Note: the PDK is modified. The flow below ran on IHP SG13G2 with a modified .lib file, in which the cells' delays, pin capacitances and power were randomly rescaled. The results are therefore not those of the original IHP SG13G2. The other PDK files (.lef, .gds, wire RC) are unchanged.

## config.mk

```make
export PLATFORM = ihp-sg13g2
export DESIGN_NAME = decode_stage
export DESIGN_NICKNAME = d
export VERILOG_FILES = /design/src/rtl/cpu_pkg.sv /design/src/rtl/reg_scoreboard.sv /design/src/rtl/decode_stage.sv
export SDC_FILE = /design/constraint.sdc
export NUM_CORES = 1
export LEC_CHECK = 0
export ABC_AREA = 1
export BUFFER_PORTS_ARGS = -buffer_cell sg13g2_buf_2
export CORE_MARGIN = 25
export CORE_UTILIZATION = 40
export CTS_CLUSTER_SIZE = 7
export DETAILED_ROUTE_END_ITERATION = 16
export LIB_FILES = /design/modified/sg13g2_stdcell_typ_1p20V_25C.lib
export PLACE_DENSITY = 0.69
export SYNTH_ARGS = -nofsm -noshare
export SYNTH_HDL_FRONTEND = slang
export SYNTH_SLANG_ARGS = --single-unit
```

## constraint.sdc

```tcl
create_clock -name clk_i -period 2.3 [get_ports clk_i]
set_input_delay 0 -clock clk_i [delete_from_list [all_inputs] [get_ports clk_i]]
set_output_delay 0 -clock clk_i [all_outputs]
set_load 0.02 [all_outputs]
```

## src/rtl/cpu_pkg.sv

```systemverilog
// Shared decode/issue definitions: instruction classes, ALU opcodes, special registers.
// Used by decode_stage and reg_scoreboard (the latter only under DECODE_HAZARD_CHECK_EN).
package cpu_pkg;

    localparam int unsigned XLEN   = 32;
    localparam int unsigned NREGS  = 16;
    localparam int unsigned REG_AW = 4;

    typedef enum logic [1:0] {
        CLS_DP  = 2'b00,
        CLS_LS  = 2'b01,
        CLS_BR  = 2'b10,
        CLS_UND = 2'b11
    } cls_e;

    localparam logic [3:0] OP_ADD     = 4'b0100;
    localparam logic [3:0] OP_MOV     = 4'b1101;
    localparam logic [3:0] OP_MVN     = 4'b1111;
    localparam logic [1:0] OP_CMP_GRP = 2'b10;

    localparam logic [REG_AW-1:0] REG_PC = 4'd15;
    localparam logic [REG_AW-1:0] REG_LR = 4'd14;

    // One issued instruction as seen by the next stage
    typedef struct packed {
        logic              wr_en;
        logic [REG_AW-1:0] wr_addr;
        logic [REG_AW-1:0] r1_addr;
        logic [REG_AW-1:0] r2_addr;
        logic [XLEN-1:0]   imm;
        logic [3:0]        alu_op;
        cls_e              cls;
        logic [3:0]        cond;
    } dec_t;

    // Data-processing immediate: 8-bit value rotated right by twice the 4-bit rotate field
    function automatic logic [XLEN-1:0] rot_imm(input logic [7:0] imm8, input logic [3:0] rot);
        logic [XLEN-1:0] v;
        int unsigned     sh;
        v  = XLEN'(imm8);
        sh = 2 * int'(rot);
        return (v >> sh) | (v << (XLEN - sh));
    endfunction

endpackage

```

## src/rtl/reg_scoreboard.sv

```systemverilog
// Pending-write scoreboard: one bit per architectural register, r15 never tracked.
// Compiled only when DECODE_HAZARD_CHECK_EN is defined.
`ifdef DECODE_HAZARD_CHECK_EN
module reg_scoreboard
    import cpu_pkg::*;
(
    input  logic              i_clk,
    input  logic              i_rst,
    input  logic              i_set_en,
    input  logic [REG_AW-1:0] i_set_addr,
    input  logic              i_clr_en,
    input  logic [REG_AW-1:0] i_clr_addr,
    input  logic              i_sq_en,
    input  logic [REG_AW-1:0] i_sq_addr,
    input  logic [REG_AW-1:0] i_rd_a_addr,
    input  logic [REG_AW-1:0] i_rd_b_addr,
    output logic              o_rd_a_busy_c,
    output logic              o_rd_b_busy_c
);

    logic [NREGS-1:0] r_pend;
    logic [NREGS-1:0] w_pend_nxt;

    // Clears first so that a same-cycle set on the same bit wins
    always_comb begin
        w_pend_nxt = r_pend;
        if (i_clr_en) w_pend_nxt[i_clr_addr] = 1'b0;
        if (i_sq_en)  w_pend_nxt[i_sq_addr]  = 1'b0;
        if (i_set_en && (i_set_addr != REG_PC)) w_pend_nxt[i_set_addr] = 1'b1;
    end

    always_ff @(posedge i_clk or posedge i_rst) begin
        if (i_rst) r_pend <= '0;
        else       r_pend <= w_pend_nxt;
    end

    assign o_rd_a_busy_c = r_pend[i_rd_a_addr];
    assign o_rd_b_busy_c = r_pend[i_rd_b_addr];

endmodule
`endif

```

## src/rtl/decode_stage.sv

```systemverilog
// Decode/issue stage: splits an instruction into register-file addresses and control, registers it.
// RAW hazard stalls against a pending-write scoreboard exist only with DECODE_HAZARD_CHECK_EN.
module decode_stage
    import cpu_pkg::*;
(
    input  logic              clk_i,
    input  logic              reset_i,
    input  logic [XLEN-1:0]   instr_i,
    input  logic              instr_valid_i,
    input  logic [XLEN-1:0]   pc_i,
    input  logic              stall_i,
    input  logic              flush_i,
    input  logic              wb_en_i,
    input  logic [REG_AW-1:0] wb_addr_i,
    output logic              stall_o,
    output logic              valid_o,
    output logic [REG_AW-1:0] r1_addr_o,
    output logic [REG_AW-1:0] r2_addr_o,
    output logic              wr_en_o,
    output logic [REG_AW-1:0] wr_addr_o,
    output logic [XLEN-1:0]   imm_o,
    output logic [3:0]        alu_op_o,
    output logic [1:0]        cls_o,
    output logic [3:0]        cond_o,
    output logic [XLEN-1:0]   pc_o
);

    dec_t            w_dec;
    logic            w_r1_need;
    logic            w_r2_need;
    logic            w_hazard;
    logic            w_accept;
    dec_t            r_dec;
    logic            r_valid;
    logic [XLEN-1:0] r_pc;

    // Per-class field decode; unused read ports are forced to r0
    always_comb begin
        w_dec      = '0;
        w_r1_need  = 1'b0;
        w_r2_need  = 1'b0;
        w_dec.cond = instr_i[31:28];
        w_dec.cls  = cls_e'(instr_i[27:26]);
        case (w_dec.cls)
            CLS_DP: begin
                w_dec.alu_op  = instr_i[24:21];
                w_r1_need     = (instr_i[24:21] != OP_MOV) && (instr_i[24:21] != OP_MVN);
                w_r2_need     = !instr_i[25];
                w_dec.wr_en   = (instr_i[24:23] != OP_CMP_GRP);
                w_dec.wr_addr = instr_i[15:12];
                if (instr_i[25]) w_dec.imm = rot_imm(instr_i[7:0], instr_i[11:8]);
            end
            CLS_LS: begin
                w_dec.alu_op  = OP_ADD;
                w_r1_need     = 1'b1;
                w_r2_need     = !instr_i[20];
                w_dec.wr_en   = instr_i[20];
                w_dec.wr_addr = instr_i[15:12];
                w_dec.imm     = XLEN'(instr_i[11:0]);
            end
            CLS_BR: begin
                w_dec.alu_op  = OP_ADD;
                w_dec.wr_en   = instr_i[24];
                w_dec.wr_addr = REG_LR;
                w_dec.imm     = {{6{instr_i[23]}}, instr_i[23:0], 2'b00};
            end
            CLS_UND: ;
        endcase
        w_dec.r1_addr = w_r1_need ? instr_i[19:16] : '0;
        w_dec.r2_addr = !w_r2_need ? '0 :
                        ((w_dec.cls == CLS_LS) ? instr_i[15:12] : instr_i[3:0]);
    end

`ifdef DECODE_HAZARD_CHECK_EN
    logic w_r1_busy;
    logic w_r2_busy;

    reg_scoreboard u_sb (
        .i_clk         (clk_i),
        .i_rst         (reset_i),
        .i_set_en      (w_accept & w_dec.wr_en),
        .i_set_addr    (w_dec.wr_addr),
        .i_clr_en      (wb_en_i),
        .i_clr_addr    (wb_addr_i),
        .i_sq_en       (flush_i & r_valid & r_dec.wr_en),
        .i_sq_addr     (r_dec.wr_addr),
        .i_rd_a_addr   (w_dec.r1_addr),
        .i_rd_b_addr   (w_dec.r2_addr),
        .o_rd_a_busy_c (w_r1_busy),
        .o_rd_b_busy_c (w_r2_busy)
    );

    // Registered scoreboard only: a same-cycle retire of a source still stalls
    assign w_hazard = (w_r1_need & w_r1_busy & (w_dec.r1_addr != REG_PC)) |
                      (w_r2_need & w_r2_busy & (w_dec.r2_addr != REG_PC));
`else
    logic w_unused_wb;
    assign w_unused_wb = ^{wb_en_i, wb_addr_i};
    assign w_hazard    = 1'b0;
`endif

    assign w_accept = instr_valid_i & ~w_hazard & ~stall_i & ~flush_i;
    assign stall_o  = instr_valid_i & ~w_accept;

    // Output register: flush > downstream stall (hold) > issue > bubble
    always_ff @(posedge clk_i or posedge reset_i) begin
        if (reset_i) begin
            r_valid <= 1'b0;
            r_dec   <= '0;
            r_pc    <= '0;
        end else if (flush_i) begin
            r_valid <= 1'b0;
        end else if (!stall_i) begin
            if (w_accept) begin
                r_valid <= 1'b1;
                r_dec   <= w_dec;
                r_pc    <= pc_i;
            end else begin
                r_valid <= 1'b0;
            end
        end
    end

    assign valid_o   = r_valid;
    assign wr_en_o   = r_dec.wr_en;
    assign wr_addr_o = r_dec.wr_addr;
    assign r1_addr_o = r_dec.r1_addr;
    assign r2_addr_o = r_dec.r2_addr;
    assign imm_o     = r_dec.imm;
    assign alu_op_o  = r_dec.alu_op;
    assign cls_o     = r_dec.cls;
    assign cond_o    = r_dec.cond;
    assign pc_o      = r_pc;

endmodule

```

## ihp-sg13g2_excerpts/config.mk

```make
# From ihp-sg13g2/config.mk (excerpt)
# A value set with ?= is a default, which the design's own settings replace.
export DONT_USE_CELLS += \
sg13g2_lgcp_1 \
sg13g2_sighold \
sg13g2_slgcp_1 \
sg13g2_dfrbp_2
export IO_PLACER_V ?= Metal2
export IO_PLACER_H ?= Metal3
export MIN_ROUTING_LAYER    ?= Metal2
export MAX_ROUTING_LAYER    ?= Metal5
```

## ihp-sg13g2_excerpts/tech.lef

```lef
# From ihp-sg13g2/lef/sg13g2_tech.lef (excerpt)
LAYER Metal2
  TYPE ROUTING ;
  DIRECTION VERTICAL ;
  PITCH 0.48 ;
  WIDTH 0.20 ;
END Metal2
LAYER Metal3
  TYPE ROUTING ;
  DIRECTION HORIZONTAL ;
  PITCH 0.42 ;
  WIDTH 0.20 ;
END Metal3
LAYER Metal4
  TYPE ROUTING ;
  DIRECTION VERTICAL ;
  PITCH 0.48 ;
  WIDTH 0.20 ;
END Metal4
LAYER Metal5
  TYPE ROUTING ;
  DIRECTION HORIZONTAL ;
  PITCH 0.42 ;
  WIDTH 0.20 ;
END Metal5
# From ihp-sg13g2/lef/sg13g2_stdcell.lef (excerpt)
SITE CoreSite
  CLASS CORE ;
  SIZE 0.48 BY 3.78 ;
END CoreSite
```

## ihp-sg13g2_excerpts/setRC.tcl

```tcl
# From ihp-sg13g2/setRC.tcl (excerpt)
# kohm/um and pF/um, for estimates until the routed wires are extracted.
set_layer_rc -layer Metal2 -resistance 2.53519E-03 -capacitance 1.69121E-04
set_layer_rc -layer Metal3 -resistance 1.54329E-03 -capacitance 1.82832E-04
set_layer_rc -layer Metal4 -resistance 6.31424E-04 -capacitance 1.66454E-04
set_layer_rc -layer Metal5 -resistance 6.84051E-04 -capacitance 8.57431E-05
set_wire_rc -signal -resistance 2.07259E-03 -capacitance 1.73072E-04
set_wire_rc -clock -resistance 2.48603E-03 -capacitance 1.44812E-04
```

## ihp-sg13g2_excerpts/modified/cells.lib

```liberty
/* Modified .lib (not the original IHP SG13G2 values) */
/* Excerpt of the modified library that the flow read. It holds, for a selection of cell families,
   the type with the most total area after synthesis (run 1). It also covers part of the worst setup
   path after layout (run 1). Delay tables are given for some arcs of that path, cut to the rows and
   columns near its slews and loads. Where several tables fit an arc's edges, the slowest sets its
   delay; tables that set no delay on this path are left out. The other tables are samples, cut to
   their first index points. Other cells, attributes and tables are omitted. */
/* /design/modified/sg13g2_stdcell_typ_1p20V_25C.lib (modified) */
library (sg13g2_stdcell_typ_1p20V_25C) {
  delay_model : table_lookup;
  capacitive_load_unit (1,pf);
  leakage_power_unit : "1pW";
  time_unit : "1ns";
  voltage_unit : "1V";
  input_threshold_pct_fall : 50;
  input_threshold_pct_rise : 50;
  nom_voltage : 1.2;
  output_threshold_pct_fall : 50;
  output_threshold_pct_rise : 50;
  slew_lower_threshold_pct_fall : 20;
  slew_lower_threshold_pct_rise : 20;
  slew_upper_threshold_pct_fall : 80;
  slew_upper_threshold_pct_rise : 80;
  power_lut_template (POWER_7x7ds1) {
    variable_1 : input_transition_time;
    variable_2 : total_output_net_capacitance;
  }
  lu_table_template (TIMING_DELAY_7x7ds1) {
    variable_1 : input_net_transition;
    variable_2 : total_output_net_capacitance;
  }
  power_lut_template (passive_POWER_7x1ds1) {
    variable_1 : input_transition_time;
  }
  cell (sg13g2_a21oi_1) {
    area : 9.072;
    cell_leakage_power : 230.099;
    pin (Y) {
      direction : "output";
      function : "!((A1*A2)+B1)";
      timing () {
        related_pin : "A1";
        timing_sense : negative_unate;
        timing_type : combinational;
        cell_rise (TIMING_DELAY_7x7ds1) {
          index_1 ("0.0186, 0.0966, 0.174");
          index_2 ("0.001, 0.0234, 0.039");
          values ( \
            "0.0384664, 0.146536, 0.220364", \
            "0.0595712, 0.173153, 0.247328", \
            "0.071124, 0.195531, 0.270649" \
          );
        }
      }
      internal_power () {
        related_pin : "B1";
        rise_power (POWER_7x7ds1) {
          index_1 ("0.0186, 0.0966, 0.174");
          index_2 ("0.001, 0.0234");
          values ( \
            "0.00231502, 0.00277691", \
            "0.00225366, 0.00252001", \
            "0.00241263, 0.00244099" \
          );
        }
      }
    }
    pin (A1) {
      direction : "input";
      capacitance : 0.00406879;
    }
    pin (A2) {
      direction : "input";
      capacitance : 0.00411681;
    }
    pin (B1) {
      direction : "input";
      capacitance : 0.00388569;
    }
  }
  cell (sg13g2_and2_1) {
    area : 9.072;
    cell_leakage_power : 313.751;
    pin (X) {
      direction : "output";
      function : "(A*B)";
      timing () {
        related_pin : "A";
        timing_sense : positive_unate;
        timing_type : combinational;
        cell_rise (TIMING_DELAY_7x7ds1) {
          index_1 ("0.0186, 0.0966, 0.174");
          index_2 ("0.001, 0.0234");
          values ( \
            "0.053038, 0.108066", \
            "0.0787898, 0.134596", \
            "0.0956888, 0.152156" \
          );
        }
      }
    }
    pin (A) {
      direction : "input";
      capacitance : 0.00236458;
    }
    pin (B) {
      direction : "input";
      capacitance : 0.00235859;
    }
  }
  cell (sg13g2_buf_1) {
    area : 7.2576;
    cell_leakage_power : 197.467;
    pin (X) {
      direction : "output";
      function : "A";
      timing () {
        related_pin : "A";
        timing_sense : positive_unate;
        timing_type : combinational;
        cell_rise (TIMING_DELAY_7x7ds1) {
          index_1 ("0.0186, 0.0966, 0.174, 0.3294, 0.6408");
          index_2 ("0.0234, 0.039, 0.0648");
          values ( \
            "0.104937, 0.144591, 0.210045", \
            "0.135797, 0.175516, 0.240868", \
            "0.155409, 0.195052, 0.260514", \
            "0.184461, 0.224029, 0.289195", \
            "0.226597, 0.265826, 0.33091" \
          );
        }
      }
    }
    pin (A) {
      direction : "input";
      capacitance : 0.00208232;
    }
  }
  cell (sg13g2_buf_2) {
    area : 9.072;
    pin (X) {
      direction : "output";
      function : "A";
      timing () {
        related_pin : "A";
        timing_sense : positive_unate;
        timing_type : combinational;
        cell_rise (TIMING_DELAY_7x7ds1) {
          index_1 ("0.174, 0.3294, 0.6408");
          index_2 ("0.001, 0.0468, 0.078");
          values ( \
            "0.107137, 0.17329, 0.213134", \
            "0.139041, 0.209042, 0.248237", \
            "0.182853, 0.261852, 0.300635" \
          );
        }
        cell_fall (TIMING_DELAY_7x7ds1) {
          index_1 ("0.0186, 0.0966");
          index_2 ("0.001, 0.0468, 0.078");
          values ( \
            "0.0555534, 0.111537, 0.143512", \
            "0.0885691, 0.145736, 0.177789" \
          );
        }
      }
    }
    pin (A) {
      direction : "input";
      capacitance : 0.00240972;
    }
  }
  cell (sg13g2_dfrbpq_1) {
    area : 48.9888;
    cell_leakage_power : 750.459;
    pin (Q) {
      direction : "output";
      function : "IQ";
      timing () {
        related_pin : "CLK";
        timing_sense : non_unate;
        timing_type : rising_edge;
        cell_rise (TIMING_DELAY_7x7ds1) {
          index_1 ("0.0186, 0.0966");
          index_2 ("0.001, 0.0234");
          values ( \
            "0.139118, 0.197185", \
            "0.172556, 0.231135" \
          );
        }
      }
    }
    pin (CLK) {
      direction : "input";
      capacitance : 0.00279738;
      internal_power () {
        rise_power (passive_POWER_7x1ds1) {
          index_1 ("0.0186, 0.0966, 0.174");
          values ( \
            "0.00673855, 0.0065029, 0.00651901" \
          );
        }
      }
    }
    pin (D) {
      direction : "input";
      capacitance : 0.00143382;
    }
    pin (RESET_B) {
      direction : "input";
      capacitance : 0.00513753;
    }
    ff (IQ,IQN) {
      clear : "RESET_B'";
      clocked_on : "CLK";
      next_state : "D";
    }
  }
  cell (sg13g2_dlygate4sd3_1) {
    area : 16.3296;
    pin (X) {
      direction : "output";
      function : "A";
      timing () {
        related_pin : "A";
        timing_sense : positive_unate;
        timing_type : combinational;
        cell_fall (TIMING_DELAY_7x7ds1) {
          index_1 ("0.0186, 0.0966");
          index_2 ("0.001, 0.0234");
          values ( \
            "0.326626, 0.397717", \
            "0.365888, 0.436957" \
          );
        }
      }
    }
    pin (A) {
      direction : "input";
      capacitance : 0.00138161;
    }
  }
  cell (sg13g2_inv_1) {
    area : 5.4432;
    cell_leakage_power : 93.8748;
    pin (Y) {
      direction : "output";
      function : "!(A)";
      timing () {
        related_pin : "A";
        timing_sense : negative_unate;
        timing_type : combinational;
        cell_rise (TIMING_DELAY_7x7ds1) {
          index_1 ("0.0186, 0.0966, 0.174");
          index_2 ("0.001, 0.0234, 0.039");
          values ( \
            "0.0292019, 0.120554, 0.181955", \
            "0.0565634, 0.180878, 0.244726", \
            "0.0702322, 0.228663, 0.299957" \
          );
        }
      }
    }
    pin (A) {
      direction : "input";
      capacitance : 0.00266673;
    }
  }
  cell (sg13g2_mux2_1) {
    area : 18.144;
    cell_leakage_power : 524.702;
    pin (X) {
      direction : "output";
      function : "(!S*A0)+(S*A1)";
      timing () {
        related_pin : "S";
        timing_sense : negative_unate;
        timing_type : combinational;
        when : "(A0 * !A1)";
        cell_fall (TIMING_DELAY_7x7ds1) {
          index_1 ("0.174, 0.3294, 0.6408");
          index_2 ("0.001, 0.0234");
          values ( \
            "0.243515, 0.326533", \
            "0.281965, 0.365101", \
            "0.338205, 0.421372" \
          );
        }
      }
      internal_power () {
        related_pin : "S";
        rise_power (POWER_7x7ds1) {
          index_1 ("0.0186, 0.0966");
          index_2 ("0.001, 0.0234, 0.039");
          values ( \
            "0.00816909, 0.00851163, 0.00853638", \
            "0.00808689, 0.00841206, 0.00846462" \
          );
        }
      }
    }
    pin (A0) {
      direction : "input";
      capacitance : 0.00358691;
    }
    pin (A1) {
      direction : "input";
      capacitance : 0.00372115;
    }
    pin (S) {
      direction : "input";
      capacitance : 0.0065149;
    }
  }
  cell (sg13g2_nand2_1) {
    area : 7.2576;
    cell_leakage_power : 125.931;
    pin (Y) {
      direction : "output";
      function : "!(A*B)";
      timing () {
        related_pin : "A";
        timing_sense : negative_unate;
        timing_type : combinational;
        cell_rise (TIMING_DELAY_7x7ds1) {
          index_1 ("0.0186, 0.0966");
          index_2 ("0.001, 0.0234");
          values ( \
            "0.0295334, 0.112918", \
            "0.0568173, 0.168367" \
          );
        }
      }
    }
    pin (A) {
      direction : "input";
      capacitance : 0.00369399;
    }
    pin (B) {
      direction : "input";
      capacitance : 0.00381199;
    }
  }
  cell (sg13g2_nor2_1) {
    area : 7.2576;
    cell_leakage_power : 183.261;
    pin (Y) {
      direction : "output";
      function : "!(A+B)";
    }
    pin (A) {
      direction : "input";
      capacitance : 0.00343597;
    }
    pin (B) {
      direction : "input";
      capacitance : 0.00329854;
    }
  }
  cell (sg13g2_nor3_1) {
    area : 9.072;
    pin (Y) {
      direction : "output";
      function : "!(A+B+C)";
      timing () {
        related_pin : "A";
        timing_sense : negative_unate;
        timing_type : combinational;
        cell_rise (TIMING_DELAY_7x7ds1) {
          index_1 ("0.0186, 0.0966, 0.174");
          index_2 ("0.001, 0.0234");
          values ( \
            "0.109009, 0.391355", \
            "0.145323, 0.430237", \
            "0.167377, 0.46105" \
          );
        }
      }
    }
    pin (A) {
      direction : "input";
      capacitance : 0.00340241;
    }
    pin (B) {
      direction : "input";
      capacitance : 0.00341515;
    }
    pin (C) {
      direction : "input";
      capacitance : 0.0032756;
    }
  }
  cell (sg13g2_o21ai_1) {
    area : 9.072;
    cell_leakage_power : 198.825;
    pin (Y) {
      direction : "output";
      function : "!((A1+A2)*B1)";
      timing () {
        related_pin : "A1";
        timing_sense : negative_unate;
        timing_type : combinational;
        cell_rise (TIMING_DELAY_7x7ds1) {
          index_1 ("0.0186, 0.0966, 0.174");
          index_2 ("0.001, 0.0234, 0.039");
          values ( \
            "0.0935781, 0.313078, 0.463378", \
            "0.133488, 0.358445, 0.509141", \
            "0.159438, 0.397271, 0.548519" \
          );
        }
      }
    }
    pin (A1) {
      direction : "input";
      capacitance : 0.00465274;
    }
    pin (A2) {
      direction : "input";
      capacitance : 0.00461003;
    }
    pin (B1) {
      direction : "input";
      capacitance : 0.00442929;
    }
  }
  cell (sg13g2_or2_1) {
    area : 9.072;
    cell_leakage_power : 242.428;
    pin (X) {
      direction : "output";
      function : "(A+B)";
      timing () {
        related_pin : "A";
        timing_sense : positive_unate;
        timing_type : combinational;
        cell_rise (TIMING_DELAY_7x7ds1) {
          index_1 ("0.0186, 0.0966");
          index_2 ("0.001, 0.0234, 0.039");
          values ( \
            "0.0529847, 0.115001, 0.155828", \
            "0.0879186, 0.150426, 0.191303" \
          );
        }
      }
    }
    pin (A) {
      direction : "input";
      capacitance : 0.00293781;
    }
    pin (B) {
      direction : "input";
      capacitance : 0.00273357;
    }
  }
  cell (sg13g2_xnor2_1) {
    area : 14.5152;
    cell_leakage_power : 323.313;
    pin (Y) {
      direction : "output";
      function : "!(A^B)";
      timing () {
        related_pin : "A";
        timing_sense : non_unate;
        timing_type : combinational;
        cell_rise (TIMING_DELAY_7x7ds1) {
          index_1 ("0.0186, 0.0966");
          index_2 ("0.001, 0.0234");
          values ( \
            "0.0658193, 0.225562", \
            "0.0991447, 0.264485" \
          );
        }
      }
    }
    pin (A) {
      direction : "input";
      capacitance : 0.00635262;
    }
    pin (B) {
      direction : "input";
      capacitance : 0.00574979;
    }
  }
}
```

(results with the modified .lib)
* After elaboration in Yosys (flattened, before gate mapping)
Index checks and enable logic that the tools add are counted.
** Word-level totals
- Logic and storage cells :: 42
- ROM bits :: 0
- Output and inout port bits :: 89
- Bits in latches :: 0
- RAM bits :: 0
- Register bits after elaboration :: 88
- Memories :: 0
** Cells by class
- Multiply operators :: 0
- Bitwise operators :: 7
- Order comparisons :: 0
- Shifts and indexed selects :: 2
- Equality and inequality tests :: 6
- Divide/modulo/power cells :: 0
- Add/subtract/negate cells :: 1
- Reduce and logical (&&, ||, !) cells :: 5
- Muxes and demuxes :: 11
** Operators by type and width (count)
- 36-bit case mux with 3 select lines :: 1
- 32-bit two-way mux :: 1
- 32-bit OR :: 1
- 8-bit by 32-bit left shift with 32-bit output :: 1
- 8-bit by 5-bit right shift with 32-bit output :: 1
- 5-bit case mux with 3 select lines :: 1
- 4-bit two-way mux :: 3
- 4-bit inequality test, second input constant :: 2
- 6-bit by 5-bit subtractor with 7-bit output, first input constant :: 1
- 1-bit case mux with 2 select lines :: 2
- 1-bit bitwise AND :: 3
- 1-bit two-way mux :: 3
- 1-bit NOT :: 3
- 3-bit AND reduction :: 1
- 2-bit by 1-bit == test with 1-bit output, second input constant :: 1
- 2-bit == test, second input constant :: 1
- 1-bit logical NOT :: 2
- 2-bit logical NOT :: 1
- 2-bit by 1-bit inequality test with 1-bit output, second input constant :: 1
- 2-bit inequality test, second input constant :: 1
- 1-bit logical AND :: 1

* Logic depth before layout (Yosys ltp)
Gate-level depths: netlist (run 1).
- Word-level depth :: 6
- Mapped depth :: 10

* Worst setup path after synthesis (run 1)
Ideal clock, no wire load.
- Path type :: input to register
- Start :: input port instr_i[9]
- End :: register r_dec (netlist bit imm_o[22])
- Data required time :: 2.191 ns
- Path slack :: 1.234 ns
- Stages on the path :: 8
- Library setup time :: 0.109 ns
- Path buffers :: 1
- Arrival :: 0.958 ns
- Path through :: buf_8 nor2_2 nand2_1 xnor2_1 nand2_1 nor2_2 nand2_1 nand2_1
** Between the ends
- Cells in the longest elaborated chain, start to end :: 5
- Elaborated cells between the ends (all ways) :: 6
- Those cells by class :: add/sub: 1; shift: 2; mux: 2; bitwise: 1
** RTL lines
- from (decl) :: RTL line decode_stage.sv:8 : input logic [XLEN-1:0] instr_i,
- 6-bit by 5-bit subtractor with 7-bit output :: RTL line cpu_pkg.sv:42 : return (v >> sh) | (v << (XLEN - sh));
- 8-bit by 32-bit left shift with 32-bit output :: RTL line cpu_pkg.sv:42
- 32-bit OR (*) :: RTL line cpu_pkg.sv:42
- 32-bit two-way mux (*) :: RTL line decode_stage.sv:51 : if (instr_i[25]) w_dec.imm = rot_imm(instr_i[7:0], instr_i[11:8]);
- 36-bit case mux with 3 select lines (*) :: RTL line decode_stage.sv:44 : case (w_dec.cls)
- to (signal assigned) :: RTL line decode_stage.sv:116 : r_dec <= w_dec;
- to (decl) :: RTL line decode_stage.sv:33 : dec_t r_dec;
Every way passes the cells marked *; elsewhere a longest branch is shown, timed or not.
A chain may end at the register's enable or synchronous reset.

* Worst setup path in the final report (run 1)
- Start :: input port stall_i
- End :: register r_dec (netlist bit cond_o[3])
** Between the ends
- Cells in the longest elaborated chain, start to end :: 4
** RTL lines
- from (decl) :: RTL line decode_stage.sv:11 : input logic stall_i,
- 1-bit NOT (no line) (*)
- 1-bit bitwise AND (2 in series) :: RTL line decode_stage.sv:102 : assign w_accept = instr_valid_i & ~w_hazard & ~stall_i & ~flush_i;
- 3-bit AND reduction (no line) (*)
Marked as above.

* Cells and area after synthesis (run 1), for the excerpt's cell types
** Cells by type
- dfrbpq_1 :: count 88, total area 4311.0 µm²
- mux2_1 :: count 38, total area 689.5 µm²
- a21oi_1 :: count 59, total area 535.2 µm²
- nand2_1 :: count 59, total area 428.2 µm²
- nor2_1 :: count 38, total area 275.8 µm²
- inv_1 :: count 33, total area 179.6 µm²
- buf_1 :: count 22, total area 159.7 µm²
- and2_1 :: count 11, total area 99.8 µm²
- o21ai_1 :: count 8, total area 72.6 µm²
- or2_1 :: count 6, total area 54.4 µm²
- buf_2 :: count 5, total area 45.4 µm²
- xnor2_1 :: count 3, total area 43.5 µm²
- nor3_1 :: count 3, total area 27.2 µm²
- types not in the excerpt (16) :: count 85, total area 1017.1 µm²
- total :: count 458, total area 7939.1 µm²

* Cell delays on the worst setup path of the routed design (run 1)
Extracted parasitics: loads include the wires, and delays are computed at the effective capacitance, not at the whole load.
** Start of the path
- Path type :: input to register
- Input arrival :: 0.0000 ns
** Arc by arc
- dlygate4sd3_1 :: arc A->X, edge in and out fall->fall, input wire delay 0.0000 ns, slew at the input 0.0000 ns, fanout 1, load capacitance 0.0031 pF, cell delay 0.3238 ns
- buf_2 :: arc A->X, edge in and out fall->fall, input wire delay 0.0000 ns, slew at the input 0.0338 ns, fanout 2, load capacitance 0.0096 pF, cell delay 0.0725 ns
- nor3_1 :: arc A->Y, edge in and out fall->rise, input wire delay 0.0001 ns, slew at the input 0.0252 ns, fanout 2, load capacitance 0.0063 pF, cell delay 0.1785 ns
- buf_1 :: arc A->X, edge in and out rise->rise, input wire delay 0.0000 ns, slew at the input 0.1697 ns, fanout 8, load capacitance 0.0490 pF, cell delay 0.2186 ns
- buf_2 :: arc A->X, edge in and out rise->rise, input wire delay 0.0006 ns, slew at the input 0.1863 ns, fanout 5, load capacitance 0.0373 pF, cell delay 0.1620 ns
- buf_1 :: arc A->X, edge in and out rise->rise, input wire delay 0.0005 ns, slew at the input 0.0799 ns, fanout 5, load capacitance 0.0342 pF, cell delay 0.1567 ns
- buf_1 :: arc A->X, edge in and out rise->rise, input wire delay 0.0003 ns, slew at the input 0.1321 ns, fanout 8, load capacitance 0.0627 pF, cell delay 0.2438 ns
- buf_1 :: arc A->X, edge in and out rise->rise, input wire delay 0.0013 ns, slew at the input 0.2362 ns, fanout 7, load capacitance 0.0566 pF, cell delay 0.2510 ns
- mux2_1 :: arc S->X, edge in and out rise->fall, input wire delay 0.0003 ns, slew at the input 0.2139 ns, fanout 1, load capacitance 0.0084 pF, cell delay 0.2806 ns
** End of the path
- Arrival :: 1.8907 ns
- Data required time :: 2.4400 ns
- Path slack :: 0.5493 ns

(results with the modified .lib)
==> impl_metrics.yaml, run 1 <==
floorplanning:
  tapCellCount: 0
  die_y_um: 191
  dieArea_sq_mm: 0.0364
  initial_utilization: 0.416
  rows: 36
  core_region_area_sq_mm: 0.0191
  num_io_pins: 163
  die_x_um: 191
timing:
  finalHoldViolCount: 0
  tightest_slew_ns: 0.535
  rsz0062_at_grt: "no"
  period_minus_slack_ns: 1.75
  setup_violations: 0
  maxSlewHeadroom: 0.787
  fin_skew_ns: 0
  fmax_ghz: 0.571
  setup-tns-final_ns: 0
  finalMaxSlewViolations: 0
  drv_fanout: 1
  finalCritPeriodShare: 0.761
routing:
  route.detailed.drc: 0
  drt_iter0_drc: 250
  wl_metal4_um: 709
  drtPass1Iterations: 4
  vias_per_cell: 6.05
  final_antenna_net_count: 0
  wl_per_cell_um: 32.9
  route.top_layer_used: "Metal4"
  drt_wl_total_um: 23300
  wl_metal3_um: 10800
  via_count: 4274
  wl_metal2_um: 11700
yosys:
  synthTopCellsByArea: "dfrbpq_1, mux2_1, a21oi_1, nand2_1, nor2_1"
  ys_warn_count: 1
  synth_ff_type: "dfrbpq_1"
  synthDistinctLibCells: 29
  syn_avg_cell_area_sq_um: 17.3
  synth.ff_latch_count: 88
  postSynthCellCount: 458
  synth_top_area_cell: "dfrbpq_1"
  synth_area_sq_mm: 0.00794
  synth_top_area_share: 0.543
  seq_area_frac_synth: 0.543
  synth_nets: 532
global_route:
  grt_start_max_net_pins: 17
  grt_use_total: 0.0841
  overflow: 0
  grt_pass1_wl_um: 33700
  grt_pass1_vias: 4432
  antenna_found_initial: 0
power:
  ir_worst_vdd_mv: 5.10
  p_leak_nw: 761
  cellPowerDensity_mw_per_mm2: 318
critical_path:
  path_cells: "dlygate4sd3_1 > buf_2 > nor3_1 > buf_1 > buf_2 > buf_1 > buf_1 > buf_1 > mux2_1"
  cp_common_cell: "buf_1"
  critPathKind: "in2reg"
  max_stage_delay_ns: 0.32
  cp_top_family: "buffers and inverters"
  end_kind: "flop"
  critPathMaxFanout: 8
  critPathArrivalTime_ns: 1.89
  slowest_stage: "dlygate4sd3_1"
  worst_setup_path_start_kind: "input pin"
  cp.buffers_inverters: 7
  cp.required_ns: 2.44
final_layout:
  area.sequential_sq_mm: 0.00431
  drive_gt1_frac: 0.269
  nNetsFinal: 775
  fin_util: 0.579
  diodes: 0
  area_delta_synth_final_pct: 39.1
  multi_input_area_sq_mm: 0.00313
  fill_cells: 972
clock_network:
  cts_setup_buffers: 0
  cts.path.max_buffers: 2
  insertion_delay_ns: 0.25
  htreeDepth: 4
  clock_sinks: 88
  post_cts_resized: 0
  cts_hold_buf: 51
  clk_pin_slew_ns: 0.03
  cts_made_buffers: 17
  cts_tree: "done"
  root_buffer: "buf_8"
run:
  cap_violations: 0
worst_hold_path:
  hp-class: "in2reg"
place:
  io_buffers: 157
  hpwl_um: 17700
  place_congestion: 0.608
status:
  violations: "max-fanout violations"
  outcome: "finished, violations left"
==> synthesized netlist by cell type (all sizes together), types with 6 or more instances <==
cell     n
nand3    6
a21o    12
dfrbpq  88
nand2b   6
or2      6
buf     31
mux2    38
inv     36
a21oi   59
nand2   62
a22oi   20
nor2    44
and2    11
a221oi  14
o21ai    8
==> sequential cells by signal (all words and copies together), names as in the netlist <==
signal and count:
wr_en_o 1, pc_o 32, imm_o 32, cls_o 2
r2_addr_o 4, valid_o 1, wr_addr_o 4, alu_op_o 4
r1_addr_o 4, cond_o 4
==> through the flow <==
stage / instances / worst slack, ns / hold slack, ns / total power, mW / instance area [sq um]
after CTS: 707 / 0.592 / 0.00185 / 3.52 / 11000
after floorplan: 458 / 1.03 / 0.110 / 1.91 / 7940
after global routing: 707 / 0.436 / 0.0222 / 3.68 / 11000
after detailed placement: 631 / 0.648 / 0.192 / 2.22 / 9420
after global placement: 631 / 0.699 / 0.193 / 2.20 / 9420
final: 707 / 0.549 / 0.0115 / 3.51 / 11000
==> worst paths after layout <==
kind / cells after the start / slack (ns) / startpoint / end
setup / recovery: 9 / 0.55 / stall_i / cond_o[3]$_DFFE_PP0P_
hold / removal: 3 / 0.01 / instr_i[7] / imm_o[9]$_DFFE_PP0P_
setup reg to reg: 3 / 1.53 / valid_o$_DFFE_PP0P_ / valid_o$_DFFE_PP0P_
hold reg to reg: 2 / 0.27 / alu_op_o[3]$_DFFE_PP0P_ / alu_op_o[3]$_DFFE_PP0P_
max in group asynchronous: 5 / 1.58 / reset_i / wr_addr_o[1]$_DFFE_PP0P_
min in group asynchronous: 2 / 0.05 / reset_i / pc_o[30]$_DFFE_PP0P_
==> tightest hold or removal path, cell delays in order <==
cell	delay (ns)
buf_2	0.07
a221oi_1	0.07
a21oi_1	0.06
==> cell type report <==
type                       instances  share of cell area
inverter                          36              0.0187
timing repair buffer             255               0.236
sequential                        88               0.390
clock buffer                      17              0.0678
multi-input combinational        303               0.284
clock inverter                     8             0.00394
==> placed cells by master (no fill, tap or decap), drive strengths merged <==
cell type	synthesis	layout
nand3	6	6
nand2	62	62
mux2	38	38
buf	31	221
a21oi	59	59
or2	6	6
nor2	44	44
dlygate4sd3	0	51
and2	11	11
nor2b	5	5
dfrbpq	88	88
and3	3	3
inv	36	44
a22oi	20	20
a221oi	14	14
xor2	1	1
nand3b	1	1
nand2b	6	6
xnor2	3	3
nor3	4	4
a21o	12	12
o21ai	8	8
==> per-layer routing <==
metal | vias up | GRT usage
Metal4 | 0 | 0.000245
Metal3 | 104 | 0.135
Metal5 | - | 0
Metal1 | 2113 | -
Metal2 | 2057 | 0.209
==> logic make-up (layout without fill, tap and decap cells) <==
kind of cell	Yosys count	count (layout)	synth area share
AO/OA/AOI/OAI	113	113	0.149
XOR/XNOR	4	4	0.00731
buffers and inverters	67	316	0.0624
flip-flops	88	88	0.543
multiplexers	38	38	0.0868
AND/OR/NAND/NOR	148	148	0.152
==> power by group <==
| part | internal [mW] | total (mW) | switching [mW] |
|---|---|---|---|
| Clock | 0.762 | 1.24 | 0.482 |
| Sequential | 1.44 | 1.53 | 0.0877 |
| Combinational | 0.277 | 0.740 | 0.462 |
| Total | 2.48 | 3.51 | 1.03 |
No activity file was read; power rests on OpenSTA's default activity.
==> run 2: changes to the inputs <==
--- a/config.mk
+++ b/config.mk
@@ -5,14 +5,14 @@
 export SDC_FILE = /design/constraint.sdc
 export NUM_CORES = 1
 export LEC_CHECK = 0
-export ABC_AREA = 1
+export ABC_AREA = 0
 export BUFFER_PORTS_ARGS = -buffer_cell sg13g2_buf_2
 export CORE_MARGIN = 25
 export CORE_UTILIZATION = 40
 export CTS_CLUSTER_SIZE = 7
 export DETAILED_ROUTE_END_ITERATION = 16
 export LIB_FILES = /design/modified/sg13g2_stdcell_typ_1p20V_25C.lib
-export PLACE_DENSITY = 0.69
+export PLACE_DENSITY = 0.66
 export SYNTH_ARGS = -nofsm -noshare
 export SYNTH_HDL_FRONTEND = slang
 export SYNTH_SLANG_ARGS = --single-unit
==> constraint.sdc (replaced) <==
create_clock -name clk_i -period 1.7 [get_ports clk_i]
set_input_delay 0 -clock clk_i [delete_from_list [all_inputs] [get_ports clk_i]]
set_output_delay 0 -clock clk_i [all_outputs]
set_load 0.02 [all_outputs]
(results with the modified .lib)
==> impl_metrics.yaml, run 2 <==
timing:
  fmax_ghz: 0.801
  setup-tns-final_ns: 0
  finalMaxSlewViolations: 0
  tightest_slew_ns: 0.442
  period_minus_slack_ns: 1.25
  whs_ns: 0.0111
  drv_fanout: 1
  setup_violations: 0
  maxSlewHeadroom: 0.824
  rsz0062_at_grt: "no"
  finalCritPeriodShare: 0.735
  fin_skew_ns: 0
  finalHoldViolCount: 0
clock_network:
  cts.path.max_buffers: 2
  post_cts_resized: 0
  htreeDepth: 4
  clock_sinks: 88
  cts_made_buffers: 17
  root_buffer: "buf_8"
  cts_setup_buffers: 0
  clk_pin_slew_ns: 0.03
  insertion_delay_ns: 0.25
  cts_tree: "done"
final_layout:
  drive_gt1_frac: 0.282
  stdcell_count: 666
  mostFrequentLayoutCell: "buf_2"
  final_cell_area_sq_mm: 0.0109
  area_delta_synth_final_pct: 37.2
  fin_util: 0.572
  final_cell_mix: "buf_2, dfrbpq_1, mux2_1, dlygate4sd3_1, buf_1"
  fill_cells: 984
  nNetsFinal: 734
  diodes: 0
yosys:
  syn_avg_cell_area_sq_um: 18.7
  postSynthCellCount: 426
  synthDistinctLibCells: 31
  synthTopCellsByArea: "dfrbpq_1, mux2_1, a22oi_1, o21ai_1, nand2_1"
  synth_common_cells: "dfrbpq_1, mux2_1, o21ai_1"
  seq_area_frac_synth: 0.540
  ys_warn_count: 1
  synth_area_sq_mm: 0.00798
  synth_top_area_cell: "dfrbpq_1"
  synth_ff_type: "dfrbpq_1"
  synth_top_area_share: 0.540
  synth.ff_latch_count: 88
  yosys.cell_count.top_type: "dfrbpq_1"
  synth_nets: 500
critical_path:
  cp_common_cell: "mux2_1"
  cp.required_ns: 1.85
  path_cells: "dlygate4sd3_1 > buf_2 > mux2_1 > mux2_1 > nand2_1 > o21ai_1 > mux2_1"
  slowest_stage: "dlygate4sd3_1"
  r2r_setup_slack_ns: 0.96
  end_kind: "flop"
  critPathMaxFanout: 8
  critPathArrivalTime_ns: 1.39
  worst_setup_path_start_kind: "input pin"
  critPathKind: "in2reg"
  max_stage_delay_ns: 0.31
global_route:
  grt_pass1_wl_um: 32300
  antenna_found_initial: 0
  grt_use_total: 0.0794
  overflow: 0
  grt_start_max_net_pins: 17
  grt_pass1_vias: 4360
routing:
  wl_metal2_um: 11100
  vias_per_cell: 6.04
  wl_metal3_um: 10000
  final_antenna_net_count: 0
  drt_iter0_drc: 214
  wl_metal4_um: 590
  drtPass1Iterations: 4
  via_count: 4022
  drt_wl_total_um: 21700
  route.detailed.drc: 0
  wl_per_cell_um: 32.6
floorplanning:
  num_io_pins: 163
  die_y_um: 191
  initial_utilization: 0.417
  core_region_area_sq_mm: 0.0191
  die_x_um: 191
  tapCellCount: 0
  rows: 36
  dieArea_sq_mm: 0.0366
place:
  hpwl_um: 16800
  place_area_sq_mm: 0.00939
  dp_cells: 594
  io_buffers: 157
  place_congestion: 0.597
power:
  ir_worst_vdd_mv: 20.4
  p_leak_nw: 768
  cellPowerDensity_mw_per_mm2: 427
status:
  outcome: "finished, violations left"
  violations: "max-fanout violations"
run:
  cap_violations: 0
worst_hold_path:
  hp-class: "in2reg"
[run 2: changes by cell type after synthesis, moves of 8 or more]
cell     change
a22oi_1     +22
a21o_1      -11
nor2_1      -32
o21ai_1     +36
mux2_1      +20
buf_2        +8
a21oi_1     -44
nand2_1     -21
[run 2: area by class of cell]
type | count | area [sq um] | area share
Clock buffer | 17 | 749 | 0.0684
Clock inverter | 8 | 43.5 | 0.00398
Inverter | 28 | 160 | 0.0146
Multi-Input combinational cell | 268 | 3070 | 0.280
Sequential cell | 88 | 4310 | 0.394
Timing Repair Buffer | 257 | 2620 | 0.239
[run 2: worst max-delay path: cells and delay by family]
| kind | cells | cell delay (ns) |
|---|---|---|
| buffers and inverters | 2 | 0.43 |
| muxes | 3 | 0.61 |
| and+or+nand+nor | 1 | 0.16 |
| AOI/OAI and AO/OA | 1 | 0.20 |
[run 2: cell families after synthesis]
kind of cell / share of synthesized area
compound gates: 0.139
xor+xnor: 0.00182
buf+inv: 0.0751
flops: 0.540
mux: 0.132
simple gates: 0.112
[run 2: path summary, 6_finish.rpt]
check                                          start                       end  depth (start not counted)
worst max-delay path                      instr_i[6]      imm_o[8]$_DFFE_PP0P_                          7
worst min-delay path                      instr_i[7]     imm_o[21]$_DFFE_PP0P_                          3
worst max register to register   valid_o$_DFFE_PP0P_       valid_o$_DFFE_PP0P_                          3
worst min register to register  imm_o[9]$_DFFE_PP0P_      imm_o[9]$_DFFE_PP0P_                          1
max in group asynchronous                    reset_i  r2_addr_o[2]$_DFFE_PP0P_                          4
min in group asynchronous                    reset_i     imm_o[25]$_DFFE_PP0P_                          2
[run 2: metrics by stage]
| stage | power (mW) | setup WS (ns) |
|---|---|---|
| floorplan | 2.58 | 0.428 |
| CTS | 4.70 | 0.477 |
| detailed placement | 2.97 | 0.367 |
| finish | 4.67 | 0.451 |
| global placement | 2.95 | 0.394 |
| global route | 4.89 | 0.388 |
[run 2: per-layer routing]
metal	global-route usage	vias to the layer above	share of wire
Metal5	0	-	0.00088
Metal4	0.000854	2	0.027
Metal1	-	2039	-
Metal3	0.132	97	0.46
Metal2	0.191	1884	0.51
[run 2: power breakdown]
group,internal [mW],switching (mW)
clock network,1.03,0.634
registers,1.95,0.111
logic,0.366,0.585
total,3.34,1.33
[run 2: timing repair]
| item | CTS | global route |
|---|---|---|
| hold endpoints to repair | 47 | 0 |
| hold buffers | 47 | 0 |
| setup endpoints to repair | 0 | 0 |
==> run 3: changes to the inputs <==
==> constraint.sdc (replaced) <==
create_clock -name clk_i -period 1.2 [get_ports clk_i]
set_input_delay 0 -clock clk_i [delete_from_list [all_inputs] [get_ports clk_i]]
set_output_delay 0 -clock clk_i [all_outputs]
set_load 0.02 [all_outputs]
(results with the modified .lib)
==> impl_metrics.yaml, run 3 (synthesis gave the netlist of run 2 again) <==
power:
  power_mw: 6.67
  ir_worst_vdd_mv: 25.1
  p_leak_nw: 759
  cellPowerDensity_mw_per_mm2: 592
timing:
  finalHoldViolCount: 0
  maxSlewHeadroom: 0.910
  setup-tns-final_ns: 0
  fin_skew_ns: 0
  period_minus_slack_ns: 1.12
  drv_fanout: 1
  setup_violations: 0
  finalCritPeriodShare: 0.933
  fmax_ghz: 0.894
  rsz0062_at_grt: "no"
  tightest_slew_ns: 0.225
  finalMaxSlewViolations: 0
routing:
  wl_per_cell_um: 32.2
  drtPass1Iterations: 4
  route.detailed.drc: 0
  final_antenna_net_count: 0
  drt_iter0_drc: 272
  via_count: 4222
  vias_per_cell: 6.06
  drt_wl_total_um: 22500
global_route:
  grt_pass1_vias: 4388
  use_metal3: 0.131
  use_metal4: 0
  grt_pass1_wl_um: 33000
  grt_use_total: 0.0814
  grt_start_max_net_pins: 17
  overflow: 0
  metal2_usage: 0.202
  grt_most_used_layer: "Metal2"
  antenna_found_initial: 0
final_layout:
  nNetsFinal: 765
  fin_util: 0.589
  area_delta_synth_final_pct: 41.3
  final_cell_mix: "buf_2, dfrbpq_1, buf_1, mux2_1, dlygate4sd3_1"
  diodes: 0
  drive_gt1_frac: 0.283
  mostFrequentLayoutCell: "buf_2"
  stdcell_count: 697
clock_network:
  root_buffer: "buf_8"
  cts_setup_buffers: 0
  clk_pin_slew_ns: 0.02
  clock_sinks: 88
  cts.path.max_buffers: 2
  cts_made_buffers: 17
  insertion_delay_ns: 0.25
  htreeDepth: 4
  cts_tree: "done"
critical_path:
  regToRegStartpoint: "valid_o$_DFFE_PP0P_"
  worstRegToRegCells: 3
  critPathKind: "in2reg"
  r2r_setup_slack_ns: 0.47
  worst_setup_path_start_kind: "input pin"
  critPathArrivalTime_ns: 1.26
  end_kind: "flop"
  r2r-end: "valid_o$_DFFE_PP0P_"
  critPathMaxFanout: 8
  cp.required_ns: 1.34
place:
  place_congestion: 0.599
  hpwl_um: 17300
  io_buffers: 157
  dp_cells: 619
floorplanning:
  initial_utilization: 0.417
  die_x_um: 191
  num_io_pins: 163
  rows: 36
  dieArea_sq_mm: 0.0366
  tapCellCount: 0
  core_region_area_sq_mm: 0.0191
  die_y_um: 191
status:
  violations: "max-fanout violations"
  outcome: "finished, violations left"
worst_hold_path:
  whs_path_depth: 3
  hold_end: "imm_o[21]$_DFFE_PP0P_"
  hp-class: "in2reg"
  min_from: "instr_i[7]"
run:
  cap_violations: 0
## run 3: power by group
group	switching (mW)	internal, mW
Sequential	0.163	2.76
Combinational	0.840	0.540
Clock	0.911	1.46
## run 3: how the worst max path moves through the flow
stage               start               endpoint  cells past startpoint
2_1_floorplan  instr_i[8]   imm_o[8]$_DFFE_PP0P_                      7
5_1_grt        instr_i[6]   imm_o[8]$_DFFE_PP0P_                      7
4_1_cts        instr_i[6]   imm_o[8]$_DFFE_PP0P_                      7
3_5_place_dp   instr_i[8]  imm_o[22]$_DFFE_PP0P_                      8
3_3_place_gp   instr_i[9]   imm_o[7]$_DFFE_PP0P_                      7
6_report       instr_i[6]   imm_o[8]$_DFFE_PP0P_                      7
## run 3: timing repair
action	CTS	global route
resized for setup	0	2
hold endpoints to repair	57	0
endpoints found under the setup margin	0	1
hold buffers	53	0
## run 3: per-stage QoR
| stage | hold WS, ns | worst slack (ns) | instance area, sq um |
|---|---|---|---|
| 2_1_floorplan | 0.0453 | 0.142 | 7980 |
| 4_1_cts | 0.00671 | 0.0866 | 11300 |
| 6_report | 0.0170 | 0.0808 | 11300 |
| 5_1_grt | 0.0155 | 0.0348 | 11300 |
| 3_3_place_gp | 0.114 | 0.0601 | 9600 |
| 3_5_place_dp | 0.119 | 0.0464 | 9600 |
## run 3: worst max-delay path, stage by stage
cell and delay (ns):
dlygate4sd3_1 0.32, buf_2 0.12, mux2_1 0.16, mux2_1 0.16, nand2_1 0.13, o21ai_1 0.20
mux2_1 0.17
## run 3: routing by layer
metal   wire length (um)  share of wire
Metal4               536          0.024
Metal2             11700           0.52
Metal5                36         0.0016
Metal3             10200           0.45
## run 3: cell type report
type                            count  area (sq um)
Clock buffer                       17           749
Multi-Input combinational cell    268          3080
Timing Repair Buffer              288          2920
Sequential cell                    88          4310
Inverter                           28           163
Fill cell                         969          7870
Clock inverter                      8          43.5
